`config.mk`:
```
export PLATFORM = ihp-sg13g2
export DESIGN_NAME = key_debounce
export DESIGN_NICKNAME = d
export VERILOG_FILES = /design/src/rtl/key_pkg.sv /design/src/rtl/sync_2ff.sv /design/src/rtl/key_debounce.sv
export SDC_FILE = /design/constraint.sdc
export NUM_CORES = 1
export LEC_CHECK = 0
export ABC_AREA = 1
export BUFFER_PORTS_ARGS = -buffer_cell sg13g2_buf_4
export CORE_MARGIN = 20
export CORE_UTILIZATION = 55
export DETAILED_ROUTE_END_ITERATION = 8
export PLACE_DENSITY = 0.75
export RECOVER_POWER = 25
export SETUP_SLACK_MARGIN = 0.02
export SLEW_MARGIN = 20
export SYNTH_ARGS = -nofsm -noshare
export SYNTH_HDL_FRONTEND = slang
export SYNTH_SLANG_ARGS = --single-unit
```
`constraint.sdc`:
```
create_clock -name sys_clk -period 2 [get_ports sys_clk]
set_clock_uncertainty 0.2 [all_clocks]
set_input_delay 0 -clock sys_clk [delete_from_list [all_inputs] [get_ports sys_clk]]
set_output_delay 0 -clock sys_clk [all_outputs]
set_load 0.05 [all_outputs]
```
`src/rtl/key_pkg.sv`:
```
// Shared types and default timing constants for the key input blocks.
// Holds the debounce FSM state encoding and 50 MHz default counts.
package key_pkg;

    typedef enum logic [1:0] {
        IDLE        = 2'd0,
        PRESS_CHK   = 2'd1,
        HELD        = 2'd2,
        RELEASE_CHK = 2'd3
    } key_state_t;

    localparam int unsigned KEY_DEBOUNCE_50M = 1000000;
    localparam int unsigned KEY_LONG_50M     = 50000000;

endpackage

```
`src/rtl/sync_2ff.sv`:
```
// Two-flop synchronizer for an asynchronous single-bit input.
// Ports: sys_clk, sys_rst (sync, active-high), d (async in), q (synced out).
module sync_2ff #(
    parameter logic RST_VAL = 1'b0
) (
    input  logic sys_clk,
    input  logic sys_rst,
    input  logic d,
    output logic q
);

    logic meta;

    always_ff @(posedge sys_clk) begin
        if (sys_rst) begin
            meta <= RST_VAL;
            q    <= RST_VAL;
        end else begin
            meta <= d;
            q    <= meta;
        end
    end

endmodule

```
`src/rtl/key_debounce.sv`:
```
// Push-button debouncer with registered level, press, release and long-press.
// Ports: sys_clk, sys_rst (sync, active-high), key_in (raw pin),
//        key_level, key_press, key_release, key_long (registered outputs).
module key_debounce
    import key_pkg::*;
#(
    parameter int unsigned DEBOUNCE_CNT   = KEY_DEBOUNCE_50M,
    parameter int unsigned LONG_CNT       = KEY_LONG_50M,
    parameter int unsigned KEY_ACTIVE_LOW = 1,
    parameter int unsigned CNT_W          = 32
) (
    input  logic sys_clk,
    input  logic sys_rst,
    input  logic key_in,
    output logic key_level,
    output logic key_press,
    output logic key_release,
    output logic key_long
);

    localparam logic IDLE_PIN = (KEY_ACTIVE_LOW != 0);
    localparam logic [CNT_W-1:0] D_LAST = CNT_W'(DEBOUNCE_CNT - 1);
    localparam logic [CNT_W-1:0] L_LAST = CNT_W'(LONG_CNT - 1);

    logic pin_s;
    logic k;

    key_state_t state, state_nxt;
    logic [CNT_W-1:0] dcnt, dcnt_nxt;
    logic [CNT_W-1:0] lcnt, lcnt_nxt;
    logic long_done, done_nxt;
    logic level_nxt, press_nxt, release_nxt, long_nxt;

    // Reset loads the idle pin level so a held key is seen as a new press.
    sync_2ff #(
        .RST_VAL(IDLE_PIN)
    ) u_sync (
        .sys_clk(sys_clk),
        .sys_rst(sys_rst),
        .d      (key_in),
        .q      (pin_s)
    );

    assign k = pin_s ^ IDLE_PIN;

    always_comb begin
        state_nxt   = state;
        dcnt_nxt    = dcnt;
        lcnt_nxt    = lcnt;
        done_nxt    = long_done;
        press_nxt   = 1'b0;
        release_nxt = 1'b0;
        long_nxt    = 1'b0;
        unique case (state)
            IDLE: begin
                if (k) begin
                    state_nxt = PRESS_CHK;
                    dcnt_nxt  = '0;
                end
            end
            PRESS_CHK: begin
                if (!k) begin
                    state_nxt = IDLE;
                end else if (dcnt == D_LAST) begin
                    state_nxt = HELD;
                    press_nxt = 1'b1;
                    lcnt_nxt  = '0;
                    done_nxt  = 1'b0;
                end else begin
                    dcnt_nxt = dcnt + 1'b1;
                end
            end
            HELD: begin
                if (!k) begin
                    state_nxt = RELEASE_CHK;
                    dcnt_nxt  = '0;
                end else if (!long_done) begin
                    if (lcnt == L_LAST) begin
                        long_nxt = 1'b1;
                        done_nxt = 1'b1;
                    end else begin
                        lcnt_nxt = lcnt + 1'b1;
                    end
                end
            end
            RELEASE_CHK: begin
                // lcnt is left untouched so a bounce only pauses it.
                if (k) begin
                    state_nxt = HELD;
                end else if (dcnt == D_LAST) begin
                    state_nxt   = IDLE;
                    release_nxt = 1'b1;
                end else begin
                    dcnt_nxt = dcnt + 1'b1;
                end
            end
        endcase
        level_nxt = (state_nxt == HELD) || (state_nxt == RELEASE_CHK);
    end

    always_ff @(posedge sys_clk) begin
        if (sys_rst) begin
            state       <= IDLE;
            dcnt        <= '0;
            lcnt        <= '0;
            long_done   <= 1'b0;
            key_level   <= 1'b0;
            key_press   <= 1'b0;
            key_release <= 1'b0;
            key_long    <= 1'b0;
        end else begin
            state       <= state_nxt;
            dcnt        <= dcnt_nxt;
            lcnt        <= lcnt_nxt;
            long_done   <= done_nxt;
            key_level   <= level_nxt;
            key_press   <= press_nxt;
            key_release <= release_nxt;
            key_long    <= long_nxt;
        end
    end

endmodule

```
==> flow_summary.yaml, run 1 <==
grt:
  grt_remaining_overflow: 0
  globalRouteTotalUtil_pct: 7.50
  grt_max_degree: 17
  grt_antenna_before_repair: 0
  vias_in_the_first_global_route: 3307
  grt_first_pass_wirelength_um: 18900
setup_path:
  critical_path.endpoint_type: "flip-flop"
  critical_path.most_common_cell: "sg13g2_nor3_2"
  path_cells: "nand2_2 -> nor2_2 -> nand3_1 -> nor3_2 -> nand4_1 -> nor3_2 -> nand3_1 -> buf_1 -> buf_2 -> nor3_2 -> and2_2 -> nand2_2 -> inv_4 -> a21oi_2 -> nor3_2"
  critical_path_required_ns: 2.00
  path_delay_family: "simple AND/OR/NAND/NOR gates"
  worst_ep_arrival_time_ns: 1.95
  classification_of_the_worst_setup_path: "flip-flop to flip-flop"
  path_depth: 15
  critical_path.startpoint_type: "flip-flop"
  crit_path_top_delay_cell: "sg13g2_dfrbpq_2"
  crit_path_max_incr_delay_ns: 0.19
  timing.reg2reg.worst_path_depth: 15
  maximum_net_fanout_on_the_critical_path: 4
  cp.buffers_inverters: 3
pwr:
  power.total_uw: 3010
  power_density_nw_per_um2: 358
  power_leakage_uw: 0.239
  ir_worst_vdd_mv: 4.69
final_layout:
  postLayoutCoreUtil_pct: 72.8
  final_nets: 622
  layout_stage_area_growth_over_the_synthesis_result_pct: 28.0
  n_antenna_cell: 0
  layout_common_cells: "90 x sg13g2_buf_1, 72 x sg13g2_tiehi, 64 x sg13g2_nor2_1, 59 x sg13g2_inv_1, 59 x sg13g2_dfrbpq_1"
  final_common_cell: "sg13g2_buf_1"
  post_route_cells_drive_above_1_share_pct: 13.0
clocking:
  clk-insertion-delay-late_ns: 0.34
  tritoncts.num_buffers: 17
  tritoncts_clock_tree: "done"
  max-clock-path-buffers: 2
  worst_setup_hold_path_clk_slew_ns: 0.03
  clkSinkCount: 72
  htree_num_levels: 4
  cts_root_buf: "sg13g2_buf_4"
place:
  hpwlAfterDp_um: 7970
  pre_cts_ws_ns: -0.0579
  place_congestion: 0.453
  buffer_ports.inserted: 6
floorplanning:
  tapcells: 0
  die_height_um: 149
  floorplan.die_area_sq_um: 22300
  top_level_ports: 7
  fp-row-count: 28
  die_w_um: 149
  initial_cell_density_of_the_core_pct: 56.9
  core_area_sq_um: 11500
run_status:
  result_of_the_run: "finished with violations"
  violations: "max-fanout violations"
drt:
  drc: 0
  viasPerCell: 5.47
  routedWlPerCell_um: 18.9
  routed_antenna_nets: 0
  wl_metal2_um: 6020
  drt_iter0_markers: 287
  drt-pass1-iter-count: 4
  metal3_wirelength_um: 4940
  metal4_wirelength_um: 837
  vias: 3419
  detail_route.wirelength_um: 11800
synthesis:
  synth_top_area_cell: "sg13g2_dfrbpq_1"
  synth.avg_cell_area_sq_um: 15.1
  ys_ff_latch: 72
  post_synth_main_area_contributors: "sg13g2_dfrbpq_1 54%, sg13g2_nor2_1 7.2%, sg13g2_nor3_1 6.8%"
  synth_largest_type_area_fraction_pct: 53.8
  mappedNetlistArea_sq_um: 6560
  post_synth_num_cell_types: 27
  synth-seq-area-share_pct: 53.8
  yosys_warnings: 1
  synthesis.instances: 435
timing:
  hold_ws_ns: 0.0782
  period_minus_slack_ns: 1.95
  report.final.setup_viol: 0
  final.setup.worst_slack_ns: 0.0512
  finalHoldViolCount: 0
  tightestPinTransition_ns: 0.401
  min_period_over_period_pct: 97.4
  maxClockFrequency_ghz: 0.513
  fanout_violations: 1
  slew_violations: 0
  rsz0062_at_grt: "true"
  slew_headroom_pct: 84.0
min_path:
  hold_class: "flip-flop to flip-flop"
  hold_depth: 1
run:
  cap_violations: 0
-- state kept, by name (all words and copies together) (netlist names) --
register	count
long_done	1
key_release	1
key_press	1
state	1
key_long	1
key_level	1
u_sync.meta	1
u_sync.q	1
dcnt	32
lcnt	32
-- path summary, 6_finish.rpt --
check | from | to | slack (ns)
worst max register to register | lcnt[5]$_SDFFE_PP0P_ | lcnt[23]$_SDFFE_PP0P_ | 0.05
worst max-delay path | lcnt[5]$_SDFFE_PP0P_ | lcnt[23]$_SDFFE_PP0P_ | 0.05
worst min register to register | u_sync.meta$_SDFF_PP1_ | u_sync.q$_SDFF_PP1_ | 0.08
worst min-delay path | u_sync.meta$_SDFF_PP1_ | u_sync.q$_SDFF_PP1_ | 0.08
-- cells by family after synthesis --
logic type / count (synthesis) / share of synthesized area [%]
AOI/OAI and AO/OA: 48 / 7.16
xor gates and xnor gates: 2 / 0.442
buffers and inverters: 68 / 6.00
DFF: 72 / 53.8
other: 1 / 0.111
and+or+nand+nor: 244 / 32.5
-- area by class of cell --
cell class                      instances  area, sq um
Inverter                               58          336
Clock inverter                          8         43.5
Fill cell                             522         3130
Clock buffer                           17          392
Multi-Input combinational cell        294         2730
Sequential cell                        72         3550
Timing Repair Buffer                  104          826
Tie cell                               72          523
-- metrics by stage --
step / area (sq um) / TNS [ns] / std cells
finish: 8400 / 0 / 625
detailed placement: 7450 / -0.179 / 550
global placement: 7450 / 0 / 550
floorplan: 7080 / 0 / 506
global route: 8400 / -0.971 / 625
CTS: 8150 / 0 / 604
-- cell usage after synthesis --
| master | number |
|---|---|
| sg13g2_nor2_1 | 65 |
| sg13g2_buf_1 | 10 |
| sg13g2_nor2b_1 | 6 |
| sg13g2_nand2b_2 | 1 |
| sg13g2_nor2_2 | 8 |
| sg13g2_and2_1 | 5 |
| sg13g2_nor3_2 | 4 |
| sg13g2_nor2b_2 | 1 |
| sg13g2_o21ai_1 | 16 |
| sg13g2_nand3b_1 | 1 |
| sg13g2_tiehi | 1 |
| sg13g2_nand2b_1 | 6 |
| sg13g2_a22oi_1 | 3 |
| sg13g2_and3_1 | 3 |
| sg13g2_nand3_1 | 19 |
| sg13g2_dfrbpq_1 | 72 |
| sg13g2_xnor2_1 | 2 |
| sg13g2_nand2_1 | 46 |
| sg13g2_a21o_1 | 2 |
| sg13g2_nand2_2 | 5 |
| sg13g2_nor4_1 | 11 |
| sg13g2_inv_1 | 55 |
| sg13g2_a221oi_1 | 4 |
| sg13g2_inv_2 | 3 |
| sg13g2_nand4_1 | 14 |
| sg13g2_a21oi_1 | 23 |
| sg13g2_nor3_1 | 49 |
-- routing by layer --
layer	global-route usage, %	share of wire (%)
Metal2	19.8	51
Metal3	11.1	42
Metal4	0.190	7.1
Metal5	0	0
-- where the power goes --
part / internal [uW] / total, uW / switching [uW]
sequential: 1950 / 1950 / 1.22
clock: 614 / 1010 / 393
combinational: 13.9 / 54.6 / 40.7
-- worst register-to-register path: cells and delay by family, from the launching register on --
family / cells / stage delay (ns)
compound gates: 1 / 0.06
simple gates: 11 / 1.16
buf+inv: 3 / 0.22
flops: 1 / 0.19
-- what timing repair did --
action / 4_1_cts / 5_1_grt
setup endpoints to repair: 4 / 43
hold buffers: 4 / 0
gates cloned: 0 / 0
setup buffers: 25 / 26
hold endpoints to repair: 23 / 0
pin swaps: 6 / 22
gates resized for setup: 6 / 38
Power figures use the tool's default switching activity.
==> run 2, diff against run 1 <==
- PLACE_DENSITY: 0.75 -> 0.86
==> flow_summary.yaml, run 2 (same netlist as run 1, synthesis figures left out) <==
final_layout:
  fillers: 527
  stdcell_count: 593
  biggestRegsByFlops: "dcnt x32, lcnt x32"
  post_route_cells_drive_above_1_share_pct: 12.5
  n_antenna_cell: 0
  postLayoutCoreUtil_pct: 70.3
  layout_stage_area_growth_over_the_synthesis_result_pct: 23.6
  final_nets: 590
  layout_common_cells: "72 x sg13g2_tiehi, 66 x sg13g2_buf_1, 63 x sg13g2_nor2_1, 58 x sg13g2_inv_1, 56 x sg13g2_dfrbpq_1"
  final_common_cell: "sg13g2_tiehi"
clocking:
  htree_num_levels: 4
  cts_root_buf: "sg13g2_buf_4"
  tritoncts_clock_tree: "done"
  clk-insertion-delay-late_ns: 0.33
  worst_setup_hold_path_clk_slew_ns: 0.03
  max-clock-path-buffers: 2
  clkSinkCount: 72
  tritoncts.num_buffers: 17
place:
  buffer_ports.inserted: 6
  place_congestion: 0.454
  hpwlAfterDp_um: 7690
  dp_cells: 533
pwr:
  power_leakage_uw: 0.255
  ir_worst_vdd_mv: 3.18
  power.total_uw: 3000
  power_density_nw_per_um2: 369
timing:
  report.final.setup_viol: 6
  rsz0062_at_grt: "true"
  final.setup.worst_slack_ns: -0.0827
  maxClockFrequency_ghz: 0.480
  min_period_over_period_pct: 104
  tightestPinTransition_ns: 0.368
  slew_violations: 0
  fanout_violations: 1
  period_minus_slack_ns: 2.08
  slew_headroom_pct: 85.3
  finalHoldViolCount: 0
floorplanning:
  tapcells: 0
  floorplan.die_area_sq_um: 22300
  fp-row-count: 28
  initial_cell_density_of_the_core_pct: 56.9
  die_height_um: 149
  top_level_ports: 7
  die_w_um: 149
  core_area_sq_um: 11500
grt:
  vias_in_the_first_global_route: 3162
  grt_max_degree: 17
  grt_antenna_before_repair: 0
  grt_first_pass_wirelength_um: 17900
  globalRouteTotalUtil_pct: 7.02
  grt_remaining_overflow: 0
drt:
  detail_route.wirelength_um: 11400
  drc: 0
  wl_metal2_um: 6200
  drt-pass1-iter-count: 5
  metal4_wirelength_um: 624
  routedWlPerCell_um: 19.3
  viasPerCell: 5.65
  drt_iter0_markers: 280
  metal3_wirelength_um: 4570
  vias: 3352
  routed_antenna_nets: 0
setup_path:
  critical_path.endpoint_type: "flip-flop"
  maximum_net_fanout_on_the_critical_path: 5
  classification_of_the_worst_setup_path: "flip-flop to flip-flop"
  worst_ep_arrival_time_ns: 2.10
  crit_path_top_delay_cell: "sg13g2_dfrbpq_2"
  critical_path.most_common_cell: "sg13g2_nor3_2"
  crit_path_max_incr_delay_ns: 0.20
  timing.reg2reg.setup_slack_ns: -0.08
  path_cells: "nand2_2 -> nor2b_2 -> nand3_1 -> nor3_2 -> nand4_1 -> nor3_2 -> nand3_1 -> nor3_2 -> nand3_1 -> nor3_2 -> buf_1 -> nand2_2 -> nand2_1 -> nor2b_1"
  critical_path_required_ns: 2.02
  critical_path.startpoint_type: "flip-flop"
run_status:
  violations: "max-fanout violations, negative setup slack"
  result_of_the_run: "finished with violations"
run:
  cap_violations: 0
min_path:
  hold_class: "input pin to flip-flop"
-- run 2: final timing paths --
path         depth (start not counted)                   start                     end
min reg2reg                          1  u_sync.meta$_SDFF_PP1_     u_sync.q$_SDFF_PP1_
min                                  3                  key_in  u_sync.meta$_SDFF_PP1_
max reg2reg                         14    lcnt[2]$_SDFFE_PP0P_   lcnt[27]$_SDFFE_PP0P_
max                                 14    lcnt[2]$_SDFFE_PP0P_   lcnt[27]$_SDFFE_PP0P_
-- run 2: area by class of cell --
class,instances,area (sq um),share of cell area (%)
Clock buffer,17,392,4.83
Clock inverter,8,43.5,0.537
Inverter,58,330,4.07
Multi-Input combinational cell,294,2710,33.4
Sequential cell,72,3560,43.8
Tie cell,72,523,6.44
Timing Repair Buffer,72,561,6.91
-- run 2: stage by stage --
step	setup slack (ns)	hold slack, ns	instance area (sq um)	TNS [ns]
floorplan	0.201	-0.103	7080	0
global placement	0.0724	-0.0382	7320	0
detailed placement	-0.0253	-0.0406	7320	-0.0661
CTS	0.00901	0.0137	7920	0
global route	-0.223	0.0117	8110	-4.95
finish	-0.0827	0.0257	8110	-0.276
-- run 2: timing repair --
action / in CTS / in global routing
hold endpoints to repair: 28 / 0
resized for setup: 2 / 36
setup buffers: 14 / 21
endpoints found under the setup margin: 6 / 54
pin swaps: 3 / 20
hold buffers: 3 / 0
-- run 2: per-layer routing --
layer	share of wire [%]	global-route usage (%)	vias up
Metal2	54	18.8	1479
Metal3	40	10.3	118
Metal5	0.21	0	-
Metal4	5.5	0	3
Metal1	-	-	1752
-- run 2: power breakdown --
group	switching [uW]	internal, uW	total (uW)
clock network	381	614	995
registers	1.25	1950	1950
logic	40.5	11.6	52.2
-- run 2: worst max-delay path: cells and delay by family, from the launching register on --
kind / cells / cell delay (ns)
buffers and inverters: 1 / 0.12
flip-flops: 1 / 0.20
AND/OR/NAND/NOR: 13 / 1.45
